## src/rtl/simplecpu_pkg.sv

```systemverilog
// Shared sizes and FSM state type for the simplecpu boot sequencer.
// Optional checksum states are present only when SIMPLECPU_BOOT_CKSUM_EN is defined.
package simplecpu_pkg;

    localparam int unsigned RAM_DEPTH = 16;
    localparam int unsigned ADDR_W    = 4;
    localparam int unsigned DATA_W    = 8;
    localparam int unsigned CNT_W     = 16;

    typedef enum logic [2:0] {
        ST_IDLE,
        ST_LOAD,
        ST_SETTLE,
        ST_RUN,
        ST_STOP
`ifdef SIMPLECPU_BOOT_CKSUM_EN
        ,
        ST_CHECK,
        ST_ERR
`endif
    } boot_state_e;

    function automatic logic state_is_busy(boot_state_e s);
        logic b;
        b = (s == ST_LOAD) || (s == ST_SETTLE) || (s == ST_RUN);
`ifdef SIMPLECPU_BOOT_CKSUM_EN
        b = b || (s == ST_CHECK);
`endif
        return b;
    endfunction

endpackage

```

## src/rtl/simplecpu_run_timer.sv

```systemverilog
// Run-cycle budget latch and counter; expire_o marks the last allowed run cycle.
// A latched budget of 0 never expires.
module simplecpu_run_timer
    import simplecpu_pkg::*;
(
    input  logic             clk,
    input  logic             reset,
    input  logic             load_i,
    input  logic             run_i,
    input  logic [CNT_W-1:0] budget_i,
    output logic             expire_o
);

    logic [CNT_W-1:0] budget_q, budget_d;
    logic [CNT_W-1:0] cnt_q, cnt_d;

    always_comb begin
        budget_d = budget_q;
        cnt_d    = cnt_q;
        if (load_i) begin
            budget_d = budget_i;
            cnt_d    = '0;
        end else if (run_i) begin
            cnt_d = cnt_q + CNT_W'(1);
        end
    end

    always_ff @(posedge clk or negedge reset) begin
        if (!reset) begin
            budget_q <= '0;
            cnt_q    <= '0;
        end else begin
            budget_q <= budget_d;
            cnt_q    <= cnt_d;
        end
    end

    assign expire_o = run_i && (budget_q != '0) && (cnt_q == budget_q - CNT_W'(1));

endmodule

```

## src/rtl/simplecpu_boot_ctrl.sv

```systemverilog
// Boot/run sequencer for simplecpu: loads 16 program bytes, runs the CPU for a budget, stops.
// Optional trailing-checksum verification is enabled by SIMPLECPU_BOOT_CKSUM_EN.
module simplecpu_boot_ctrl
    import simplecpu_pkg::*;
(
    input  logic              clk,
    input  logic              reset,
    input  logic              start,
    input  logic              abort,
    input  logic [CNT_W-1:0]  run_cycles,
    input  logic              in_valid,
    input  logic [DATA_W-1:0] in_data,
    output logic              in_ready,
    output logic              cpu_reset,
    output logic              load_ram,
    output logic [ADDR_W-1:0] load_addr,
    output logic [DATA_W-1:0] load_data,
    output logic              busy,
    output logic              done,
    output logic              err
);

    boot_state_e       state_q, state_d;
    logic [ADDR_W-1:0] addr_q, addr_d;
    logic              in_ready_q, in_ready_d;
    logic              cpu_reset_q, cpu_reset_d;
    logic              load_ram_q, load_ram_d;
    logic [ADDR_W-1:0] load_addr_q, load_addr_d;
    logic [DATA_W-1:0] load_data_q, load_data_d;
    logic              busy_q, busy_d;
    logic              done_q, done_d;
    logic              accept;
    logic              timer_load;
    logic              timer_run;
    logic              timer_expire;
`ifdef SIMPLECPU_BOOT_CKSUM_EN
    logic [DATA_W-1:0] sum_q, sum_d;
    logic              err_q, err_d;
`endif

    simplecpu_run_timer u_run_timer (
        .clk      (clk),
        .reset    (reset),
        .load_i   (timer_load),
        .run_i    (timer_run),
        .budget_i (run_cycles),
        .expire_o (timer_expire)
    );

    assign timer_load = (state_q == ST_SETTLE);
    assign timer_run  = (state_q == ST_RUN);
    // in_ready_q is only ever high in the loading states, and abort suppresses the write.
    assign accept     = in_valid && in_ready_q && !abort;

    always_comb begin
        state_d     = state_q;
        addr_d      = addr_q;
        in_ready_d  = 1'b0;
        cpu_reset_d = 1'b0;
        load_ram_d  = 1'b0;
        load_addr_d = load_addr_q;
        load_data_d = load_data_q;
        done_d      = done_q;
`ifdef SIMPLECPU_BOOT_CKSUM_EN
        sum_d       = sum_q;
        err_d       = err_q;
`endif
        if (abort) begin
            state_d = ST_IDLE;
            done_d  = 1'b0;
`ifdef SIMPLECPU_BOOT_CKSUM_EN
            err_d   = 1'b0;
`endif
        end else begin
            case (state_q)
                ST_IDLE, ST_STOP
`ifdef SIMPLECPU_BOOT_CKSUM_EN
                , ST_ERR
`endif
                : begin
                    if (start) begin
                        state_d = ST_LOAD;
                        addr_d  = '0;
                        done_d  = 1'b0;
`ifdef SIMPLECPU_BOOT_CKSUM_EN
                        sum_d   = '0;
                        err_d   = 1'b0;
`endif
                    end
                end
                ST_LOAD: begin
                    in_ready_d = 1'b1;
                    if (accept) begin
                        load_ram_d  = 1'b1;
                        load_addr_d = addr_q;
                        load_data_d = in_data;
                        addr_d      = addr_q + ADDR_W'(1);
`ifdef SIMPLECPU_BOOT_CKSUM_EN
                        sum_d       = sum_q + in_data;
                        if (addr_q == ADDR_W'(RAM_DEPTH - 1)) begin
                            state_d = ST_CHECK;
                        end
`else
                        if (addr_q == ADDR_W'(RAM_DEPTH - 1)) begin
                            state_d    = ST_SETTLE;
                            in_ready_d = 1'b0;
                        end
`endif
                    end
                end
`ifdef SIMPLECPU_BOOT_CKSUM_EN
                ST_CHECK: begin
                    in_ready_d = 1'b1;
                    if (accept) begin
                        in_ready_d = 1'b0;
                        if (in_data == sum_q) begin
                            state_d = ST_SETTLE;
                        end else begin
                            state_d = ST_ERR;
                            err_d   = 1'b1;
                        end
                    end
                end
`endif
                ST_SETTLE: begin
                    state_d     = ST_RUN;
                    cpu_reset_d = 1'b1;
                end
                ST_RUN: begin
                    cpu_reset_d = 1'b1;
                    if (timer_expire) begin
                        state_d     = ST_STOP;
                        cpu_reset_d = 1'b0;
                        done_d      = 1'b1;
                    end
                end
                default: state_d = ST_IDLE;
            endcase
        end
        busy_d = state_is_busy(state_d);
    end

    always_ff @(posedge clk or negedge reset) begin
        if (!reset) begin
            state_q     <= ST_IDLE;
            addr_q      <= '0;
            in_ready_q  <= 1'b0;
            cpu_reset_q <= 1'b0;
            load_ram_q  <= 1'b0;
            load_addr_q <= '0;
            load_data_q <= '0;
            busy_q      <= 1'b0;
            done_q      <= 1'b0;
        end else begin
            state_q     <= state_d;
            addr_q      <= addr_d;
            in_ready_q  <= in_ready_d;
            cpu_reset_q <= cpu_reset_d;
            load_ram_q  <= load_ram_d;
            load_addr_q <= load_addr_d;
            load_data_q <= load_data_d;
            busy_q      <= busy_d;
            done_q      <= done_d;
        end
    end

`ifdef SIMPLECPU_BOOT_CKSUM_EN
    always_ff @(posedge clk or negedge reset) begin
        if (!reset) begin
            sum_q <= '0;
            err_q <= 1'b0;
        end else begin
            sum_q <= sum_d;
            err_q <= err_d;
        end
    end
    assign err = err_q;
`else
    assign err = 1'b0;
`endif

    assign in_ready  = in_ready_q;
    assign cpu_reset = cpu_reset_q;
    assign load_ram  = load_ram_q;
    assign load_addr = load_addr_q;
    assign load_data = load_data_q;
    assign busy      = busy_q;
    assign done      = done_q;

endmodule

```

## config.mk

```make
export PLATFORM = ihp-sg13g2
export DESIGN_NAME = simplecpu_boot_ctrl
export DESIGN_NICKNAME = d
export VERILOG_FILES = /design/src/rtl/simplecpu_pkg.sv /design/src/rtl/simplecpu_run_timer.sv /design/src/rtl/simplecpu_boot_ctrl.sv
export SDC_FILE = /design/constraint.sdc
export NUM_CORES = 1
export LEC_CHECK = 0
export CAP_MARGIN = 20
export CORE_MARGIN = 20
export CORE_UTILIZATION = 50
export CTS_CLUSTER_DIAMETER = 120
export DETAILED_ROUTE_END_ITERATION = 12
export DONT_BUFFER_PORTS = 1
export GPL_TIMING_DRIVEN = 0
export PLACE_DENSITY_LB_ADDON = 0.25
export SETUP_SLACK_MARGIN = 0.2
export SLEW_MARGIN = 0
export SYNTH_ARGS = -nofsm -noshare
export SYNTH_HDL_FRONTEND = slang
export SYNTH_SLANG_ARGS = --single-unit
export TNS_END_PERCENT = 100
```

## constraint.sdc

```tcl
create_clock -name clk -period 4.8 [get_ports clk]
set_clock_uncertainty 0.2 [all_clocks]
set_input_delay 0.48 -clock clk [delete_from_list [all_inputs] [get_ports clk]]
set_output_delay 0.48 -clock clk [all_outputs]
set_load 0.02 [all_outputs]
```

==> flow_metrics.env, run 1 <==
export IMPL_ys_types=29
export IMPL_postCtsSetupBuffers=0
export IMPL_first_iter_violations=113
export IMPL_status="completed"
export IMPL_power_density_mw_per_mm2=167
export IMPL_worstPathMaxFanout=7
export IMPL_ys_top_cells_by_count="dfrbpq_1 (56), o21ai_1 (31), nand2_1 (29), mux2_1 (28), nor2_1 (17)"
export IMPL_synthMuxAreaShare=0.0935
export IMPL_placement_io_buffers=0
export IMPL_avgSynthCellArea_sq_um=17.6
export IMPL_drt_first_pass_iters=4
export IMPL_start_util=0.533
export IMPL_p_leak_nw=306
export IMPL_tightest_slew_ps=344
export IMPL_finalCritPeriodShare=0.406
export IMPL_drv_fanout=0
export IMPL_grt_max_degree=57
export IMPL_switching_share=0.174
export IMPL_die_h_um=144
export IMPL_start_kind="register"
export IMPL_setup_tns_ps=0
export IMPL_routabilityCongestion=0.492
export IMPL_cts_path_max_buffers=2
export IMPL_hold_buffers=0
export IMPL_synthCells=309
export IMPL_cts_made_buffers=9
export IMPL_netlist_area_sq_mm=0.00544
export IMPL_yosysMostFrequentCell="dfrbpq_1"
export IMPL_cts_reportedPaths_clkPinSlew_ps=50
export IMPL_area_delta_synth_final_pct=3.87
export IMPL_syn_num_nets=338
export IMPL_cts_resized=0
export IMPL_routed_top_layer="Metal4"
export IMPL_synthSimpleGateAreaFrac=0.214
export IMPL_post_route_min_period_ps=1950
export IMPL_worstSetupPathType="register to register"
export IMPL_die_area_sq_mm=0.0208
export IMPL_tap_cells=0
export IMPL_drc_errors=0
export IMPL_synthFlopType="dfrbpq_1"
export IMPL_p_switching_w=0.000164
export IMPL_stdcell_area_sq_mm=0.00565
export IMPL_end_kind="register"
export IMPL_drv_cap=0
export IMPL_ir_drop_mv=1.18
export IMPL_cts_sinks=56
export IMPL_clock_latency_ps=240
export IMPL_pwr_share_clk=0.176
export IMPL_synth_top_area_cell="dfrbpq_1"
export IMPL_fmax_mhz=513
export IMPL_fin_nets=360
export IMPL_grt_antenna_before_repair=0
export IMPL_critical_path_required_ps=4690
export IMPL_cts_tree="built"
export IMPL_drt_metal2_wl_mm=5.26
export IMPL_rsz0062_at_grt="false"
export IMPL_synthTopCellsByArea="dfrbpq_1 (50%), mux2_1 (9.3%), o21ai_1 (5.2%)"
export IMPL_pwr_share_comb=0.077
export IMPL_rrSetupSlack_ps=2850
export IMPL_relSlewSlack=0.863
export IMPL_crit_arrival_ps=1840
export IMPL_synthXorXnorAreaFrac=0.0320
export IMPL_wl_per_cell_um=29.1
export IMPL_setup_viol=0
export IMPL_die_x_um=144
export IMPL_root_buffer="buf_4"
export IMPL_drt_vias_per_instance=6.87
export IMPL_ys_seq_area_frac=0.505
export IMPL_globalRouteOverflowTotal=0
export IMPL_dr_wl_metal4_um=189
export IMPL_synth_comb_area_leader="simple AND/OR/NAND/NOR gates"
export IMPL_num_vias=2260
export IMPL_placed_cell_area_sq_mm=0.00552
export IMPL_wl_mm=9.56
export IMPL_yosys_warnings=1
export IMPL_synth_seq_cells=56
export IMPL_synth_compound_area_frac=0.118
export IMPL_p_int_w=0.000778
export IMPL_dp_hpwl_mm=7.07
export IMPL_grt_use_total=0.0634
export IMPL_htree_levels=3
export IMPL_ant_nets=0
export IMPL_drv_slew=0
export IMPL_p_seq_frac=0.746
export IMPL_core_sq_mm=0.0102
export IMPL_io_pins=47
export IMPL_route_metal3_wl_mm=4.12
export IMPL_grt_pass1_wl_mm=15.1
export IMPL_final_hold_viol_count=0
export IMPL_hold_path_class="register to register"
export IMPL_drive_above_1_share=0.0334
export IMPL_netlist_area_leader_share=0.505
export IMPL_antenna_cells=0
export IMPL_fp_row_count=26
export IMPL_grt_pass1_vias=2340
export IMPL_post_route_util=0.554
==> layout make-up <==
class                   count  area, sq um
flip-flops and latches     56         2740
plain buffers              14          118
multi-input cells         224         2490
inverters                  14         76.2
repair buffers             11         79.8
fillers                   555         4540
tie cells                   1         7.26
clock buffers               9          131
==> layer usage <==
layer   up-vias  track usage
Metal1     1196            -
Metal5        -            0
Metal2     1024        0.167
Metal3       40       0.0957
Metal4        0            0
==> kinds of logic after synthesis <==
| family | Yosys count |
|---|---|
| other | 1 |
| AO/OA/AOI/OAI | 62 |
| AND/OR/NAND/NOR | 122 |
| XOR/XNOR | 12 |
| buffers and inverters | 28 |
| multiplexers | 28 |
| flip-flops | 56 |
==> critical path: stages (launching register included) <==
cell and delay (ps):
dfrbpq_1 240, nor3_1 320, nand2_1 190, or4_1 250
a221oi_1 150, and4_1 190, buf_1 140, a221oi_1 120
==> power by group through the flow <==
stage	registers [W]	logic [W]	clock network [W]
6_report	0.000703	0.0000729	0.000166
5_1_grt	0.000707	0.0000816	0.000186
4_1_cts	0.000704	0.0000725	0.000173
3_5_place_dp	0.000713	0.0000724	0
3_3_place_gp	0.000712	0.0000689	0
2_1_floorplan	0.000704	0.0000598	0
==> final timing paths <==
path | to | depth (start not counted) | startpoint
min in group asynchronous | load_addr[3] | 0 | reset
worst max register to register | busy | 7 | u_run_timer.budget_q[1]
max in group asynchronous | u_run_timer.budget_q[4] | 0 | reset
worst max-delay path | busy | 7 | u_run_timer.budget_q[1]
worst min register to register | u_run_timer.cnt_q[15] | 2 | u_run_timer.cnt_q[15]
worst min-delay path | u_run_timer.cnt_q[15] | 2 | u_run_timer.cnt_q[15]
==> flip-flops by register name, summed over array words and instances, names as in the netlist, 3 cells and up <==
name	count
u_run_timer.cnt_q	16
load_data	8
state_q	3
u_run_timer.budget_q	16
addr_q	4
load_addr	4
==> placed cells by master, fill, tap and decap left out, types with 7 or more instances in the layout <==
cell / n
inv_1: 14
nand3_1: 10
a21oi_1: 10
o21ai_1: 31
nor2_1: 17
dfrbpq_1: 56
a21o_1: 10
nand2_1: 29
nor3_1: 13
buf_1: 24
nor4_1: 9
a221oi_1: 7
xnor2_1: 7
buf_4: 9
mux2_1: 28
==> through the flow <==
| step | hold WS, ps | std cells | power (W) | setup slack [ps] |
|---|---|---|---|---|
| after floorplan | 72.2 | 309 | 0.000764 | 3110 |
| after global placement | 93.2 | 309 | 0.000781 | 2890 |
| after detailed placement | 92.9 | 320 | 0.000785 | 2700 |
| after CTS | 108 | 329 | 0.000949 | 2840 |
| after global routing | 114 | 329 | 0.000975 | 2690 |
| final | 105 | 329 | 0.000942 | 2850 |
(Power assumes the default switching activity.)
==> inputs of run 2 (changes only) <==
--- a/config.mk
+++ b/config.mk
@@ -5,6 +5,7 @@
 export SDC_FILE = /design/constraint.sdc
 export NUM_CORES = 1
 export LEC_CHECK = 0
+export ABC_AREA = 1
 export CAP_MARGIN = 20
 export CORE_MARGIN = 20
 export CORE_UTILIZATION = 50
==> constraint.sdc (replaced) <==
create_clock -name clk -period 1.8 [get_ports clk]
set_clock_uncertainty 0.2 [all_clocks]
set_input_delay 0.18 -clock clk [delete_from_list [all_inputs] [get_ports clk]]
set_output_delay 0.18 -clock clk [all_outputs]
set_load 0.02 [all_outputs]
==> flow_metrics.env, run 2 <==
export IMPL_status="complete, but fails checks"
export IMPL_failed_checks="setup timing"
export IMPL_p_leak_nw=254
export IMPL_drv_slew=0
export IMPL_wl_per_cell_um=21.8
export IMPL_r2r_start="u_run_timer.budget_q[1]"
export IMPL_cts_path_max_buffers=2
export IMPL_final_common_cell="buf_1"
export IMPL_worstReg2RegEnd="busy"
export IMPL_dr_wl_metal4_um=395
export IMPL_finalCritPeriodShare=1.14
export IMPL_ir_drop_mv=5.45
export IMPL_cts_tree="built"
export IMPL_relSlewSlack=0.905
export IMPL_r2r_cells=18
export IMPL_start_util=0.523
export IMPL_grt_pass1_wl_mm=15.4
export IMPL_path_depth=18
export IMPL_seq_area_sq_mm=0.00275
export IMPL_p_int_w=0.00213
export IMPL_pwr_share_comb=0.083
export IMPL_ys_top_cells_by_count="nand2_1 (75), dfrbpq_1 (56), inv_1 (50), o21ai_1 (34), nand3_1 (24)"
export IMPL_p_switching_w=0.000451
export IMPL_dp_hpwl_mm=6.30
export IMPL_crit_top_cell="nand2_2"
export IMPL_netlist_area_leader_share=0.522
export IMPL_root_buffer="buf_4"
export IMPL_drt_metal2_wl_mm=5.56
export IMPL_die_h_um=142
export IMPL_crit_start="u_run_timer.budget_q[1]"
export IMPL_rrSetupSlack_ps=-260
export IMPL_core_sq_mm=0.0100
export IMPL_cts_reportedPaths_clkPinSlew_ps=50
export IMPL_layout_common_cells="buf_1 (82), nand2_1 (68), dfrbpq_1 (51), inv_1 (38), o21ai_1 (34)"
export IMPL_tap_cells=0
export IMPL_htree_levels=3
export IMPL_yosysMostFrequentCell="nand2_1"
export IMPL_setup_viol=17
export IMPL_power_density_mw_per_mm2=388
export IMPL_final_cells=475
export IMPL_fin_total_pwr_w=0.00258
export IMPL_cts_made_buffers=9
export IMPL_drive_above_1_share=0.171
export IMPL_final_hold_viol_count=0
export IMPL_netlist_area_sq_mm=0.00525
export IMPL_die_area_sq_mm=0.0203
export IMPL_placement_io_buffers=0
export IMPL_nFillCells=480
export IMPL_ant_nets=0
export IMPL_fp_row_count=26
export IMPL_pwr_share_clk=0.196
export IMPL_rsz0062_at_grt="true"
export IMPL_area_delta_synth_final_pct=27.0
export IMPL_die_x_um=142
export IMPL_path_buf_inv=3
export IMPL_setup_tns_ps=-2200
export IMPL_synthFlopType="dfrbpq_1"
export IMPL_switching_share=0.174
export IMPL_cp_cell_sequence="nor2_2 > nand4_1 > nor2_2 > nand4_1 > buf_1 > buf_1 > buf_1 > nand2_1 > xnor2_1 > nand2_2 > nor2b_2 > nand3_1 > nor2b_1 > nand3_1 > nand2_2 > nand2_2 > nand2_2 > nand2_2"
export IMPL_crit_slowest_cell="dfrbpq_2"
export IMPL_multi_input_area_sq_mm=0.00224
export IMPL_synth_top_area_cell="dfrbpq_1"
export IMPL_antenna_cells=0
export IMPL_io_pins=47
export IMPL_grt_max_degree=57
export IMPL_grt_antenna_before_repair=0
export IMPL_ys_types=22
export IMPL_wl_mm=10.4
export IMPL_ys_seq_area_frac=0.522
export IMPL_stdcell_area_sq_mm=0.00667
export IMPL_post_route_min_period_ps=2060
export IMPL_first_iter_violations=170
export IMPL_drv_fanout=0
export IMPL_numPlacedInstances=353
export IMPL_grt_pass1_vias=2483
export IMPL_worstPathMaxFanout=3
export IMPL_grt_use_total=0.0685
export IMPL_cts_sinks=56
export IMPL_yosys_warnings=1
export IMPL_hold_path_class="primary input to register"
export IMPL_globalRouteOverflowTotal=0
export IMPL_start_kind="register"
export IMPL_clock_latency_ps=240
export IMPL_end_kind="register"
export IMPL_num_vias=2648
export IMPL_fin_ws_ps=-259
export IMPL_crit_family="simple AND/OR/NAND/NOR gates"
export IMPL_max_stage_delay_ps=200
export IMPL_crit_arrival_ps=1980
export IMPL_placed_cell_area_sq_mm=0.00531
export IMPL_drc_errors=0
export IMPL_drt_vias_per_instance=5.57
export IMPL_worstSetupPathType="register to register"
export IMPL_synthCells=346
export IMPL_p_seq_frac=0.721
export IMPL_critical_path_required_ps=1720
export IMPL_synth_seq_cells=56
export IMPL_fin_nets=499
export IMPL_avgSynthCellArea_sq_um=15.2
export IMPL_routabilityCongestion=0.500
export IMPL_synthTopCellsByArea="dfrbpq_1 (52%), nand2_1 (10%), o21ai_1 (5.9%)"
export IMPL_post_route_util=0.664
export IMPL_fmax_mhz=486
export IMPL_drv_cap=0
export IMPL_drt_first_pass_iters=4
export IMPL_syn_num_nets=375
export IMPL_route_metal3_wl_mm=4.41
export IMPL_tightest_slew_ps=239
export IMPL_endpoint="busy"
[run 2: cell types whose count changed in the layout (fill, tap and decap cells not counted), sizes merged, moves of 7 or more]
cell | previous run | this run
a21o | 10 | 0
a221oi | 7 | 0
buf | 34 | 109
dlygate4sd3 | 0 | 28
inv | 14 | 50
mux2 | 28 | 13
nand2 | 29 | 86
nand3 | 10 | 24
nor2 | 17 | 26
nor4 | 10 | 0
[run 2: area by class of cell]
cell class | instances | share of cell area
Buffer | 8 | 0.00898
Clock buffer | 16 | 0.0272
Inverter | 50 | 0.0446
Multi-Input combinational cell | 231 | 0.336
Sequential cell | 56 | 0.413
Tie cell | 1 | 0.00109
Timing Repair Buffer | 113 | 0.169
[run 2: stage by stage]
step                      setup WS (ps)  hold WS [ps]
final                              -259          44.3
after global routing               -456          36.2
after CTS                          -233          31.8
after detailed placement           -347          36.0
after global placement             -357          34.9
after floorplan                   -13.7          32.7
[run 2: routing by layer]
metal   part of all wire  GRT usage
Metal3              0.43      0.103
Metal4             0.038    0.00117
Metal2              0.54      0.179
Metal5                 0          0
[run 2: power groups by stage]
stage	clock network (W)	logic [W]	registers [W]
6_report	0.000507	0.000214	0.00186
5_1_grt	0.000568	0.000238	0.00187
4_1_cts	0.000518	0.000199	0.00187
3_5_place_dp	0	0.000137	0.00189
3_3_place_gp	0	0.000134	0.00189
2_1_floorplan	0	0.000120	0.00187
[run 2: worst min-delay path, cell delays in order]
cell	delay (ps)
and3_1	120
a21oi_1	90
and2_1	70
[run 2: cells by family (layout without fill, tap and decap cells)]
group / count (synthesis) / after routing / share of synthesized area
AND/OR/NAND/NOR: 159 / 159 / 0.252
buffers and inverters: 58 / 187 / 0.0629
multiplexers: 13 / 13 / 0.0453
other: 1 / 1 / 0.00138
XOR/XNOR: 14 / 14 / 0.0387
flip-flops: 56 / 56 / 0.522
AO/OA/AOI/OAI: 45 / 45 / 0.0777
[run 2: worst min path at each step]
stage,startpoint,end,slack (ps),cells past startpoint
after floorplan,abort,state_q[1],30,1
after global placement,abort,state_q[2],30,1
after detailed placement,abort,state_q[1],40,1
after CTS,in_valid,in_ready,30,3
after global routing,in_valid,in_ready,40,3
final,in_valid,in_ready,40,3
[run 2: what timing repair did]
action                                  in CTS  in global routing
gates cloned                                 0                  0
hold endpoints to repair                    87                  0
hold buffers                                28                  0
pin swaps                                   16                 12
resized for setup                           29                 25
endpoints found under the setup margin      23                 31
setup buffers                               55                 14
==> inputs of run 3 (changes only) <==
==> constraint.sdc (replaced) <==
create_clock -name clk -period 2.6 [get_ports clk]
set_clock_uncertainty 0.2 [all_clocks]
set_input_delay 0.26 -clock clk [delete_from_list [all_inputs] [get_ports clk]]
set_output_delay 0.26 -clock clk [all_outputs]
set_load 0.02 [all_outputs]
==> flow_metrics.env, run 3 (same netlist as run 2, synthesis figures left out) <==
export IMPL_drive_above_1_share=0.0729
export IMPL_placement_io_buffers=0
export IMPL_dp_hpwl_mm=6.58
export IMPL_htree_levels=3
export IMPL_die_x_um=142
export IMPL_grt_pass1_wl_mm=14.2
export IMPL_tightest_slew_ps=247
export IMPL_postCtsSetupBuffers=0
export IMPL_min_to="u_run_timer.cnt_q[15]"
export IMPL_worstReg2RegEnd="busy"
export IMPL_first_iter_violations=127
export IMPL_final_hold_viol_count=0
export IMPL_fp_row_count=26
export IMPL_cts_path_max_buffers=2
export IMPL_crit_start="u_run_timer.budget_q[1]"
export IMPL_drc_errors=0
export IMPL_cts_sinks=56
export IMPL_r2r_cells=16
export IMPL_layout_common_cells="nand2_1 (75), dfrbpq_1 (56), inv_1 (50), o21ai_1 (34), dlygate4sd3_1 (27)"
export IMPL_antenna_cells=0
export IMPL_min_delay_path_depth=2
export IMPL_setup_viol=0
export IMPL_start_kind="register"
export IMPL_ir_drop_mv=5.00
export IMPL_rrSetupSlack_ps=430
export IMPL_post_route_min_period_ps=2170
export IMPL_drv_fanout=0
export IMPL_fin_nets=429
export IMPL_wl_mm=9.08
export IMPL_worstHoldStart="u_run_timer.cnt_q[15]"
export IMPL_cts_tree="built"
export IMPL_power_density_mw_per_mm2=292
export IMPL_grt_max_degree=57
export IMPL_drt_vias_per_instance=5.82
export IMPL_tap_cells=0
export IMPL_cts_resized=0
export IMPL_drv_cap=0
export IMPL_ant_nets=0
export IMPL_crit_arrival_ps=2090
export IMPL_post_route_util=0.591
export IMPL_grt_use_total=0.0629
export IMPL_io_pins=47
export IMPL_worstSetupPathType="register to register"
export IMPL_hold_path_class="register to register"
export IMPL_core_sq_mm=0.0100
export IMPL_area_delta_synth_final_pct=13.1
export IMPL_route_metal3_wl_mm=3.86
export IMPL_status="completed"
export IMPL_drv_slew=0
export IMPL_die_area_sq_mm=0.0203
export IMPL_final_common_cell="nand2_1"
export IMPL_fin_ws_ps=434
export IMPL_cts_reportedPaths_clkPinSlew_ps=50
export IMPL_drt_metal2_wl_mm=5.02
export IMPL_grt_antenna_before_repair=0
export IMPL_r2r_start="u_run_timer.budget_q[1]"
export IMPL_globalRouteOverflowTotal=0
export IMPL_worstPathMaxFanout=5
export IMPL_start_util=0.523
export IMPL_relSlewSlack=0.902
export IMPL_drt_first_pass_iters=4
export IMPL_critical_path_required_ps=2520
export IMPL_fmax_mhz=462
export IMPL_rsz0062_at_grt="false"
export IMPL_holdWs_ps=116
export IMPL_p_leak_nw=285
export IMPL_finalCritPeriodShare=0.833
export IMPL_grt_pass1_vias=2360
export IMPL_clock_latency_ps=240
export IMPL_setup_tns_ps=0
export IMPL_root_buffer="buf_4"
export IMPL_num_vias=2318
export IMPL_die_h_um=142
export IMPL_dpl_worst_slack_ps=449
export IMPL_end_kind="register"
export IMPL_hold_buffers=27
export IMPL_routabilityCongestion=0.478
export IMPL_cts_made_buffers=9
export IMPL_dr_wl_metal4_um=202
export IMPL_wl_per_cell_um=22.8
run 3: routing by layer:
layer | global-route usage | vias up | share of wire
Metal5 | 0 | - | 0
Metal4 | 0 | 0 | 0.022
Metal3 | 0.0931 | 40 | 0.43
Metal2 | 0.168 | 1017 | 0.55
Metal1 | - | 1261 | -
run 3: worst max path at each step:
stage	end	slack, ps	cells past startpoint
finish	busy	430	16
global route	busy	200	15
CTS	busy	430	16
detailed placement	busy	450	16
global placement	busy	470	16
floorplan	busy	770	17
run 3: area by class of cell:
cell class	count	area (sq um)
buffer	8	58.1
clock buffer	9	131
fill	542	4110
inverter	50	272
multi-input combinational	231	2170
sequential	56	2740
tie	1	7.26
timing repair buffer	43	557
run 3: stage by stage:
| stage | power, W | cells | cell area (sq um) |
|---|---|---|---|
| 2_1_floorplan | 0.00138 | 346 | 5250 |
| 3_3_place_gp | 0.00140 | 346 | 5250 |
| 3_5_place_dp | 0.00140 | 353 | 5300 |
| 4_1_cts | 0.00175 | 389 | 5870 |
| 5_1_grt | 0.00179 | 398 | 5940 |
| 6_report | 0.00173 | 398 | 5940 |
run 3: where the power goes:
group | switching (W) | internal (W) | total [W]
clock network | 0.000178 | 0.000128 | 0.000306
logic | 0.0000648 | 0.0000723 | 0.000137
registers | 0.0000505 | 0.00124 | 0.00129
run 3: worst max-delay path, stage by stage (launching register included):
cell	delay (ps)
dfrbpq_1	230
nor2_2	120
nand4_1	200
nor2_2	120
nand3_1	180
nor2_2	100
nand2_2	80
nor2_2	80
nand3_1	140
nand3_1	70
nand3_1	80
nor2b_1	70
nand3_1	150
nand2_2	80
nand2_2	50
nand2_2	50
nand2_2	40
